$ cat src/rtl/joystick_conditioner.sv
// Joystick conditioner: 2-flop sync, per-channel debounce, up/down arbitration FSM.
// Optional LAST_PRESS_PRIORITY_EN: when both directions are held, the most recent press wins.
module joystick_conditioner #(
    parameter int unsigned DEBOUNCE_CYCLES = 250000,
    parameter int unsigned CNT_W           = 18
) (
    input  logic clock,
    input  logic reset,
    input  logic btn_up_n,
    input  logic btn_down_n,
    output logic control_up,
    output logic control_down,
    output logic up_db,
    output logic down_db,
    output logic up_press,
    output logic down_press
);

    localparam int unsigned NUM_CH = 2;
    localparam int unsigned CH_UP  = 0;
    localparam int unsigned CH_DN  = 1;
    localparam logic [CNT_W-1:0] TERMINAL = CNT_W'(DEBOUNCE_CYCLES - 1);

    // State encoding is {control_up, control_down} so controls come straight off flops.
    localparam logic [1:0] NEUTRAL = 2'b11;
    localparam logic [1:0] UP      = 2'b01;
    localparam logic [1:0] DOWN    = 2'b10;

    logic [NUM_CH-1:0] btn_n;
    logic [NUM_CH-1:0] s1;
    logic [NUM_CH-1:0] s2;
    logic [NUM_CH-1:0] stable;
    logic [CNT_W-1:0]  cnt [NUM_CH];

    logic       up_db_q;
    logic       down_db_q;
    logic       up_rise;
    logic       down_rise;
    logic [1:0] state;
    logic [1:0] state_next;

    assign btn_n = {btn_down_n, btn_up_n};

    // Synchronizer and debounce counters; stable holds the active-low settled level.
    always_ff @(posedge clock or negedge reset) begin
        if (!reset) begin
            s1     <= '1;
            s2     <= '1;
            stable <= '1;
            for (int i = 0; i < int'(NUM_CH); i++) begin
                cnt[i] <= '0;
            end
        end else begin
            s1 <= btn_n;
            s2 <= s1;
            for (int i = 0; i < int'(NUM_CH); i++) begin
                if (s2[i] == stable[i]) begin
                    cnt[i] <= '0;
                end else if (cnt[i] == TERMINAL) begin
                    stable[i] <= s2[i];
                    cnt[i]    <= '0;
                end else begin
                    cnt[i] <= cnt[i] + CNT_W'(1);
                end
            end
        end
    end

    assign up_db     = ~stable[CH_UP];
    assign down_db   = ~stable[CH_DN];
    assign up_rise   = up_db & ~up_db_q;
    assign down_rise = down_db & ~down_db_q;

    // Press pulses fire on the edge after the debounced level rises.
    always_ff @(posedge clock or negedge reset) begin
        if (!reset) begin
            up_db_q    <= 1'b0;
            down_db_q  <= 1'b0;
            up_press   <= 1'b0;
            down_press <= 1'b0;
        end else begin
            up_db_q    <= up_db;
            down_db_q  <= down_db;
            up_press   <= up_rise;
            down_press <= down_rise;
        end
    end

    always_ff @(posedge clock or negedge reset) begin
        if (!reset) begin
            state <= NEUTRAL;
        end else begin
            state <= state_next;
        end
    end

    always_comb begin
        state_next = state;
        case (state)
`ifdef LAST_PRESS_PRIORITY_EN
            NEUTRAL: begin
                if (up_db && !down_db) begin
                    state_next = UP;
                end else if (down_db && !up_db) begin
                    state_next = DOWN;
                end else if (up_db && down_db && up_rise && !down_rise) begin
                    state_next = UP;
                end else if (up_db && down_db && down_rise && !up_rise) begin
                    state_next = DOWN;
                end
            end
            UP: begin
                if (down_rise) begin
                    state_next = DOWN;
                end else if (!up_db) begin
                    state_next = down_db ? DOWN : NEUTRAL;
                end
            end
            DOWN: begin
                if (up_rise) begin
                    state_next = UP;
                end else if (!down_db) begin
                    state_next = up_db ? UP : NEUTRAL;
                end
            end
`else
            NEUTRAL: begin
                if (up_db && !down_db) begin
                    state_next = UP;
                end else if (down_db && !up_db) begin
                    state_next = DOWN;
                end
            end
            UP: begin
                if (!up_db || down_db) begin
                    state_next = NEUTRAL;
                end
            end
            DOWN: begin
                if (!down_db || up_db) begin
                    state_next = NEUTRAL;
                end
            end
`endif
            default: state_next = NEUTRAL;
        endcase
    end

    assign control_up   = state[1];
    assign control_down = state[0];

endmodule

$ cat config.mk
export PLATFORM = ihp-sg13g2
export DESIGN_NAME = joystick_conditioner
export DESIGN_NICKNAME = d
export VERILOG_FILES = /design/src/rtl/joystick_conditioner.sv
export SDC_FILE = /design/constraint.sdc
export NUM_CORES = 1
export LEC_CHECK = 0
export ABC_CLOCK_PERIOD_IN_PS = 1320
export BUFFER_PORTS_ARGS = -buffer_cell sg13g2_buf_4
export CAP_MARGIN = 20
export CORE_MARGIN = 20
export CORE_UTILIZATION = 59
export DETAILED_ROUTE_END_ITERATION = 7
export PLACE_DENSITY = 0.8
export SLEW_MARGIN = 30
export SYNTH_ARGS = -nofsm -noshare
export SYNTH_HDL_FRONTEND = slang
export SYNTH_SLANG_ARGS = --single-unit
$ cat constraint.sdc
create_clock -name clock -period 1.32 [get_ports clock]
set_input_delay 0.264 -clock clock [delete_from_list [all_inputs] [get_ports clock]]
set_output_delay 0.264 -clock clock [all_outputs]
set_load 0.01 [all_outputs]
### After elaboration in Yosys (flattened, before gate mapping)

Index checks and enable logic that the tools add are counted.

* bits in registers: 48
* latch bits: 0
* RAM bits: 0
* bits in read-only memories: 0
* word-level logic and storage cells: 47
* memories kept: 0

* add/sub/neg operators: 2
* multiply operators: 0
* div/mod/pow operators: 0
* order comparisons: 0
* equal/unequal tests: 10
* shift-type cells: 0
* muxes and demuxes: 9
* bitwise gates (word level): 8
* reductions and logical operators: 7

Operators with widths (count)
* two-way mux 18 bit: 4
* adder 18 x 1 -> 18 bit (second input constant): 2
* == test 18 bit (second input constant): 2
* two-way mux 2 bit: 4
* NOT 1 bit: 6
* one-hot mux 2 bit (3 select lines): 1
* == test 2 bit (second input constant): 2
* inequality test 2 bit (second input constant): 2
* AND reduction 2 bit: 2
* inequality test 3 bit (second input constant): 1
* AND reduction 3 bit: 1
* AND 1 bit: 2
* == test 1 bit: 2
* == test 2 x 1 -> 1 bit (second input constant): 1
* logical AND 1 bit: 2
* logical OR 1 bit: 2

### Depth between registers and ports, before layout

Gate-level depths: netlist of run 1.

* word-level depth: 5
* depth in mapped cells: 6
* mapped depth without buffers: 4

### Least setup slack after synthesis of run 1

No wires, ideal clock.

* kind: register to register
* from: register cnt[1] in the netlist's numbering
* to: register cnt[15] in the netlist's numbering
* setup time: 0.129 ns
* data arrival time: 0.895 ns
* slack: 0.296 ns
* cell stages (with the launch flop): 7
* path buffers: 2
* clock period less this slack: 1.024 ns
* path through: dfrbpq_1 > nand4_1 > buf_4 > or4_1 > buf_4 > or3_1 > a21oi_1

* longest elaborated chain between the ends: 3
* elaborated cells on any way between the ends: 4

RTL lines
* start, declared: RTL line 33 `logic [CNT_W-1:0] cnt [NUM_CH];`
* start signal, assigned by index: RTL line 63 `cnt[i] <= cnt[i] + CNT_W'(1);`
* adder 18 x 1 -> 18 bit / == test 18 bit (equally long branches): RTL line 63, 59
* two-way mux 18 bit *: RTL line 59 `end else if (cnt[i] == TERMINAL) begin`
* two-way mux 18 bit *: RTL line 57 `if (s2[i] == stable[i]) begin`

Mark *: on every way between the ends. The rest lies on a longest branch, timed or not.
A chain may end at the register's enable or synchronous reset.

### Final worst setup path of run 1

* from: register cnt[18] in the netlist's numbering
* to: register cnt[31] in the netlist's numbering

The elaborated chain is that of the path after synthesis.

==> results of run 1 <==
## state kept, by name, summed over array words and instances (netlist names)
name,cells
cnt,36
s2,2
up_db_q,1
state,2
down_press,1
down_db_q,1
s1,2
up_press,1
stable,2
## layout by cell type, fill, tap and decap left out
cell type  instances
nor4_1             7
nand2_1           14
and4_1             2
a21oi_1            6
xor2_1             8
a21o_1             1
buf_4             18
nor2b_1            6
o21ai_1            7
dfrbpq_1          48
nor3_1             7
nor2_1            39
buf_2              4
nand3_1            5
xnor2_1           21
mux2_1             3
inv_1             14
or4_1              1
buf_1             15
and2_1             2
or3_1              5
and3_1             1
or4_2              1
nand4_1           11
## worst register-to-register path, stage delays in order, from the launching register on
cell	delay, ps
dfrbpq_1	250
nand4_1	220
nor4_1	340
a21o_1	180
a21oi_1	50
## power by group
| group | internal, W | switching [W] |
|---|---|---|
| clock network | 0.000250 | 0.000281 |
| logic | 0.0000216 | 0.0000365 |
| registers | 0.00198 | 0.0000131 |
## area by class of cell
cell class              instances  area, um2  area share, %
clock buffers                   9      130.6          3.011
inverters                      14      76.20          1.757
multi-input cells             147       1504          34.67
flip-flops and latches         48       2351          54.20
repair buffers                 28      275.8          6.357
## stage by stage
step	instances	hold WS, ps	cell area [um2]	setup WS [ps]
after global routing	246	130.9	4338	55.08
after global placement	237	186.6	4208	239.6
final	246	150.1	4338	163.7
after CTS	246	145.9	4338	158.6
after floorplan	214	183.6	3990	296.2
after detailed placement	237	186.1	4208	172.9
## cell families (layout without fill, tap and decap cells)
kind of cell,count (synthesis),after routing
AO/OA/AOI/OAI,14,14
XOR/XNOR,29,29
buffers and inverters,19,51
flip-flops,48,48
multiplexers,3,3
AND/OR/NAND/NOR,101,101
## per-layer routing
layer   vias to the layer above  global-route usage, %
Metal1                      822                      -
Metal2                      662                  12.15
Metal3                       11                  8.787
Metal4                        0                      0
Metal5                        -                      0
## worst paths after layout
| path | startpoint | to | slack, ps |
|---|---|---|---|
| max | cnt[18]$_DFF_PN0_ | cnt[31]$_DFF_PN0_ | 160 |
| min | btn_down_n | s1[1]$_DFF_PN1_ | 150 |
| max reg2reg | cnt[18]$_DFF_PN0_ | cnt[31]$_DFF_PN0_ | 160 |
| min reg2reg | s1[0]$_DFF_PN1_ | s2[0]$_DFF_PN1_ | 200 |
| max in group asynchronous | reset | cnt[23]$_DFF_PN0_ | 700 |
| min in group asynchronous | reset | cnt[7]$_DFF_PN0_ | 230 |
==> flow_metrics.env, run 1 <==
export IMPL_outcome="finished clean"
export IMPL_setup_tns_final_ps=0
export IMPL_path_clk_slew_ps=40
export IMPL_taps=0
export IMPL_final_max_slew_viol_count=0
export IMPL_core_um2=6477
export IMPL_wl_mm=4.998
export IMPL_arrival_ps=1260
export IMPL_antenna_found_initial=0
export IMPL_wl_metal4_um=57
export IMPL_fin_skew_ps=3.586
export IMPL_min_period_ps=1156
export IMPL_gp_congestion=0.4706
export IMPL_critPathKind="flip-flop to flip-flop"
export IMPL_grt_overflow=0
export IMPL_synth_area_mux_share_pct=1.364
export IMPL_cp_num_buf_inv=0
export IMPL_p_leak_nw=154.7
export IMPL_ir_drop_uv=11150
export IMPL_cts_setup_buffers=0
export IMPL_finalSetupViolations=0
export IMPL_synthSimpleGateAreaFrac_pct=22.51
export IMPL_clk_latency_ps=230
export IMPL_hold_viol=0
export IMPL_die_w_um=122.2
export IMPL_finalNetCount=252
export IMPL_syn_to_final_growth_pct=8.731
export IMPL_ys_seq_elements=48
export IMPL_cp_max_fo=6
export IMPL_hold_path_class="input port to flip-flop"
export IMPL_max_freq_mhz=864.8
export IMPL_dpl_hpwl_mm=3.763
export IMPL_cts_buffers=9
export IMPL_cts_root_buf="buf_4"
export IMPL_design_power_total_w=0.002583
export IMPL_crit_path_max_incr_delay_ps=340
export IMPL_rr_worst_depth=4
export IMPL_grt_pass1_wl_mm=8.503
export IMPL_cpLargestDelayFamily="simple AND/OR/NAND/NOR gates"
export IMPL_drc=0
export IMPL_path_depth=4
export IMPL_cts_resized=0
export IMPL_synth_cells=214
export IMPL_htree_levels=3
export IMPL_cts_hold_buffers=0
export IMPL_crit_chain="nand4_1 > nor4_1 > a21o_1 > a21oi_1"
export IMPL_dr_max_layer_used="Metal4"
export IMPL_yosysMostFrequentCell="dfrbpq_1"
export IMPL_powerDensity_nw_per_um2=595.4
export IMPL_cts_max_path_buffers=2
export IMPL_yosys_warnings=1
export IMPL_grt_max_degree=9
export IMPL_vias=1495
export IMPL_relSlewSlack_pct=86.11
export IMPL_wire_per_inst_um=20.32
export IMPL_min_path_cells=2
export IMPL_synthFlopType="dfrbpq_1"
export IMPL_cp_slowest_cell="nor4_1"
export IMPL_io_buffers=9
export IMPL_antenna_left=0
export IMPL_synth_net_count=218
export IMPL_synth_top_cell_area_share_pct=58.94
export IMPL_drv_fanout=0
export IMPL_rows=21
export IMPL_fillers=301
export IMPL_ioPinCount=10
export IMPL_synth_compound_gate_area_share_pct=3.274
export IMPL_synth_cell_type_count=23
export IMPL_wl_metal3_mm=2.431
export IMPL_die_area_um2=14940
export IMPL_end_kind="flip-flop"
export IMPL_cts_sinks=48
export IMPL_cts_tree="built"
export IMPL_startpoint_type="flip-flop"
export IMPL_floorplan_die_height_um=122.2
export IMPL_first_pass_iters=4
export IMPL_drive_gt1_share_pct=9.350
export IMPL_via_per_inst=6.077
export IMPL_synth_commonest_cells="dfrbpq_1 (48), nor2_1 (39), xnor2_1 (21), inv_1 (14), nand2_1 (14)"
export IMPL_diodes=0
export IMPL_mappedNetlistArea_um2=3990
export IMPL_synth_comb_area_leader="simple AND/OR/NAND/NOR gates"
export IMPL_synth_xor_area_share_pct=10.55
export IMPL_grt_pass1_vias=1597
export IMPL_worst_pin_slew_ps=348.2
export IMPL_timing_final_crit_share_pct=87.60
export IMPL_wl_metal2_mm=2.509
export IMPL_cp_required_ps=1420
export IMPL_rsz0062_at_grt="no"
export IMPL_ys_top_cells_by_area="dfrbpq_1 (59%), xnor2_1 (7.6%), nor2_1 (7.1%), nand4_1 (3.0%), xor2_1 (2.9%)"
export IMPL_initial_core_util_pct=61.60
export IMPL_synth_avg_cell_area_um2=18.64
export IMPL_grt_usage_pct=5.140
export IMPL_drtIter0Drc=40
export IMPL_yosysTopAreaCell="dfrbpq_1"
export IMPL_maxCapViolations=0
export IMPL_yosysSeqAreaShare_pct=58.94
export IMPL_utilization_pct=66.97
No activity file was read; power rests on OpenSTA's default activity.
==> run 2, diff against run 1 <==
- PLACE_DENSITY: 0.8 -> unset
- PLACE_DENSITY_LB_ADDON: unset -> 0.15
==> flow_metrics.env, run 2 (synthesis gave the netlist of run 1 again) <==
export IMPL_dr_max_layer_used="Metal4"
export IMPL_cp_required_ps=1410
export IMPL_finalSetupViolations=0
export IMPL_dpl_hpwl_mm=4.160
export IMPL_taps=0
export IMPL_initial_core_util_pct=61.60
export IMPL_rows=21
export IMPL_p_leak_nw=154.5
export IMPL_min_period_ps=1198
export IMPL_cts_tree="built"
export IMPL_floorplan_die_height_um=122.2
export IMPL_drive_gt1_share_pct=8.714
export IMPL_antenna_left=0
export IMPL_path_clk_slew_ps=40
export IMPL_regArea_um2=2351
export IMPL_final_setup_worst_slack_ps=122.3
export IMPL_cp_max_fo=6
export IMPL_arrival_ps=1290
export IMPL_critPathKind="flip-flop to flip-flop"
export IMPL_antenna_found_initial=0
export IMPL_grt_pass1_wl_mm=9.316
export IMPL_drc=0
export IMPL_largest_register_ff_count=36
export IMPL_io_buffers=9
export IMPL_grt_max_degree=9
export IMPL_gp_congestion=0.4801
export IMPL_end_kind="flip-flop"
export IMPL_wl_mm=5.390
export IMPL_cts_setup_buffers=0
export IMPL_via_per_inst=6.324
export IMPL_cts_sinks=48
export IMPL_regMostFlops="cnt"
export IMPL_relSlewSlack_pct=87.90
export IMPL_finalNetCount=247
export IMPL_timing_final_crit_share_pct=90.73
export IMPL_hold_path_class="input port to flip-flop"
export IMPL_grt_overflow=0
export IMPL_cts_root_buf="buf_4"
export IMPL_vias=1524
export IMPL_rsz0062_at_grt="no"
export IMPL_wl_metal4_um=51
export IMPL_pre_cts_slack_ps=159.0
export IMPL_most_common_layout_cells="dfrbpq_1 (48), nor2_1 (39), xnor2_1 (21), buf_4 (19)"
export IMPL_die_area_um2=14940
export IMPL_wire_per_inst_um=22.37
export IMPL_syn_to_final_growth_pct=7.867
export IMPL_htree_levels=3
export IMPL_maxCapViolations=0
export IMPL_ir_drop_uv=8689
export IMPL_drtIter0Drc=69
export IMPL_fillers=310
export IMPL_cts_resized=0
export IMPL_wl_metal3_mm=2.532
export IMPL_ioPinCount=10
export IMPL_powerDensity_nw_per_um2=600.5
export IMPL_max_freq_mhz=835.0
export IMPL_die_w_um=122.2
export IMPL_grt_pass1_vias=1606
export IMPL_worst_pin_slew_ps=303.3
export IMPL_final_max_slew_viol_count=0
export IMPL_clk_latency_ps=230
export IMPL_reg2reg_slack_ps=120
export IMPL_hold_viol=0
export IMPL_wl_metal2_mm=2.807
export IMPL_fin_skew_ps=4.675
export IMPL_mostFrequentLayoutCell="dfrbpq_1"
export IMPL_grt_usage_pct=5.634
export IMPL_diodes=0
export IMPL_multi_input_area_um2=1504
export IMPL_cts_hold_buffers=0
export IMPL_cts_buffers=9
export IMPL_drv_fanout=0
export IMPL_outcome="finished clean"
export IMPL_first_pass_iters=4
export IMPL_startpoint_type="flip-flop"
export IMPL_core_um2=6477
export IMPL_setup_tns_final_ps=0
export IMPL_cts_max_path_buffers=2
-- run 2: cell count changes in the layout (fill, tap and decap cells not counted), sizes merged --
cell,delta
buf,-5
-- run 2: metal layers --
layer / global-route usage (%) / up-vias
Metal1: - / 811
Metal2: 14.20 / 701
Metal3: 8.960 / 12
Metal4: 0 / 0
Metal5: 0 / -
-- run 2: path summary, 6_finish.rpt --
path                                    from                end  cells past startpoint
hold reg to reg              s1[1]$_DFF_PN1_    s2[1]$_DFF_PN1_                      0
setup reg to reg           cnt[18]$_DFF_PN0_  cnt[34]$_DFF_PN0_                      4
hold / removal                    btn_down_n    s1[1]$_DFF_PN1_                      2
setup / recovery           cnt[18]$_DFF_PN0_  cnt[34]$_DFF_PN0_                      4
max in group asynchronous              reset  cnt[35]$_DFF_PN0_                      3
min in group asynchronous              reset   cnt[3]$_DFF_PN0_                      1
-- run 2: power by group --
part	switching (W)	internal [W]
logic	0.0000358	0.0000204
clock network	0.000285	0.000250
registers	0.0000128	0.00198
total	0.000334	0.00225
-- run 2: critical path: stages (launching register included) --
cell      delay, ps
dfrbpq_1        240
nand4_1         250
or4_2           340
or3_1           150
a21oi_1          90
-- run 2: stage by stage --
step	instance area [um2]	power (W)	utilization, %	instances	hold WS (ps)
after floorplan	3990	0.002036	-	214	183.6
final	4304	0.002584	66.44	241	151.7
after global placement	4173	0.002070	64.43	232	187.1
after CTS	4304	0.002598	66.44	241	143.1
after global routing	4304	0.002657	66.44	241	128.3
after detailed placement	4173	0.002074	64.43	232	184.2
-- run 2: area by class of cell --
| class | count | area share [%] |
|---|---|---|
| sequential | 48 | 54.64 |
| multi-input combinational | 147 | 34.95 |
| timing repair buffer | 23 | 5.607 |
| clock buffer | 9 | 3.035 |
| inverter | 14 | 1.771 |
==> run 3, diff against run 2 <==
- CORE_MARGIN: 20 -> unset
==> flow_metrics.env, run 3 (synthesis gave the netlist of run 1 again) <==
export IMPL_drive_gt1_share_pct=8.714
export IMPL_setup_tns_final_ps=0
export IMPL_maxCapViolations=0
export IMPL_cts_root_buf="buf_4"
export IMPL_cts_resized=0
export IMPL_rows=21
export IMPL_grt_pass1_wl_mm=9.144
export IMPL_via_per_inst=6.228
export IMPL_drc=0
export IMPL_syn_to_final_growth_pct=7.867
export IMPL_floorplan_die_height_um=117.2
export IMPL_path_clk_slew_ps=40
export IMPL_final_max_slew_viol_count=0
export IMPL_crit_chain="nand4_1 > buf_4 > or4_1 > or3_1 > a21oi_1"
export IMPL_rr_endpoint="cnt[16]$_DFF_PN0_"
export IMPL_crit_path_max_incr_delay_ps=290
export IMPL_drtIter0Drc=54
export IMPL_end_kind="flip-flop"
export IMPL_gp_congestion=0.4575
export IMPL_max_freq_mhz=845.5
export IMPL_min_path_cells=2
export IMPL_cts_sinks=48
export IMPL_ioPinCount=10
export IMPL_mostFrequentLayoutCell="dfrbpq_1"
export IMPL_dpl_hpwl_mm=3.970
export IMPL_r2r_start="cnt[0]$_DFF_PN0_"
export IMPL_cpLargestDelayFamily="simple AND/OR/NAND/NOR gates"
export IMPL_drv_fanout=0
export IMPL_rsz0062_at_grt="no"
export IMPL_antenna_left=0
export IMPL_wl_mm=5.268
export IMPL_startpoint_type="flip-flop"
export IMPL_diodes=0
export IMPL_rr_worst_depth=5
export IMPL_pre_cts_slack_ps=102.9
export IMPL_die_area_um2=13740
export IMPL_fillers=313
export IMPL_largest_register_ff_count=36
export IMPL_wl_metal3_mm=2.280
export IMPL_hold_viol=0
export IMPL_cp_max_fo=7
export IMPL_finalNetCount=247
export IMPL_cp_slowest_cell="or4_1"
export IMPL_htree_levels=3
export IMPL_cts_hold_buffers=0
export IMPL_reg2reg_slack_ps=140
export IMPL_antenna_found_initial=0
export IMPL_cp_num_buf_inv=1
export IMPL_die_w_um=117.2
export IMPL_hold_path_end="s1[1]$_DFF_PN1_"
export IMPL_cp_required_ps=1420
export IMPL_holdCritStartpoint="btn_down_n"
export IMPL_wl_metal4_um=85
export IMPL_initial_core_util_pct=61.60
export IMPL_regMostFlops="cnt"
export IMPL_cts_buffers=9
export IMPL_vias=1501
export IMPL_arrival_ps=1290
export IMPL_cts_max_path_buffers=2
export IMPL_first_pass_iters=4
export IMPL_most_common_layout_cells="dfrbpq_1 (48), nor2_1 (39), xnor2_1 (21), buf_4 (19)"
export IMPL_ir_drop_uv=6956
export IMPL_fin_hold_ws_ps=148.9
export IMPL_clk_latency_ps=230
export IMPL_wire_per_inst_um=21.86
export IMPL_relSlewSlack_pct=88.25
export IMPL_hold_path_class="input port to flip-flop"
export IMPL_final_setup_worst_slack_ps=137.3
export IMPL_grt_overflow=0
export IMPL_grt_usage_pct=5.913
export IMPL_cts_tree="built"
export IMPL_timing_final_crit_share_pct=89.60
export IMPL_p_leak_nw=154.1
export IMPL_finalSetupViolations=0
export IMPL_utilization_pct=66.44
export IMPL_critPathKind="flip-flop to flip-flop"
export IMPL_io_buffers=9
export IMPL_powerDensity_nw_per_um2=601.5
export IMPL_taps=0
export IMPL_min_period_ps=1183
export IMPL_grt_max_degree=9
export IMPL_outcome="finished clean"
export IMPL_worst_pin_slew_ps=294.5
export IMPL_core_um2=6477
export IMPL_design_power_total_w=0.002589
export IMPL_grt_pass1_vias=1610
export IMPL_fin_skew_ps=3.185
export IMPL_wl_metal2_mm=2.902
[run 3: cell counts in the layout (fill, tap and decap cells not counted)]
Identical to the previous run, type by type.
[run 3: final cells by class]
class                           instances  area [um2]  area share, %
Multi-Input combinational cell        147        1504          34.95
Inverter                               14       76.20          1.771
Sequential cell                        48        2351          54.64
Timing Repair Buffer                   23       241.3          5.607
Clock buffer                            9       130.6          3.035
[run 3: metal layers]
layer	vias to the layer above	share of wire, %	global-route usage (%)
Metal1	810	-	-
Metal5	-	0	0
Metal3	18	43	8.731
Metal4	0	1.6	0
Metal2	673	55	15.84
[run 3: worst max-delay path by stage]
stage                      start                end  slack [ps]  cells past startpoint
6_report        cnt[0]$_DFF_PN0_  cnt[16]$_DFF_PN0_         140                      5
5_1_grt        cnt[18]$_DFF_PN0_  cnt[31]$_DFF_PN0_           1                      4
4_1_cts         cnt[0]$_DFF_PN0_  cnt[16]$_DFF_PN0_          90                      4
3_5_place_dp    cnt[0]$_DFF_PN0_  cnt[16]$_DFF_PN0_         100                      4
3_3_place_gp    cnt[0]$_DFF_PN0_  cnt[17]$_DFF_PN0_         180                      4
2_1_floorplan   cnt[1]$_DFF_PN0_  cnt[15]$_DFF_PN0_         300                      6
[run 3: worst register-to-register path, stage delays in order, from the launching register on]
cell and delay (ps):
dfrbpq_1 250, nand4_1 160, buf_4 120, or4_1 290, or3_1 160, a21oi_1 70
[run 3: per-stage QoR]
step / cells / instance area, um2
after floorplan: 214 / 3990
after detailed placement: 231 / 4159
after CTS: 240 / 4289
after global placement: 231 / 4159
final: 241 / 4304
after global routing: 241 / 4304
[run 3: power breakdown]
group,internal [W],switching [W]
clock network,0.000250,0.000290
logic,0.0000189,0.0000358
registers,0.00198,0.0000141
[run 3: timing repair]
action | 4_1_cts | 5_1_grt
hold endpoints to repair | 0 | 0
setup buffers | 0 | 1
endpoints found under the setup margin | 0 | 2
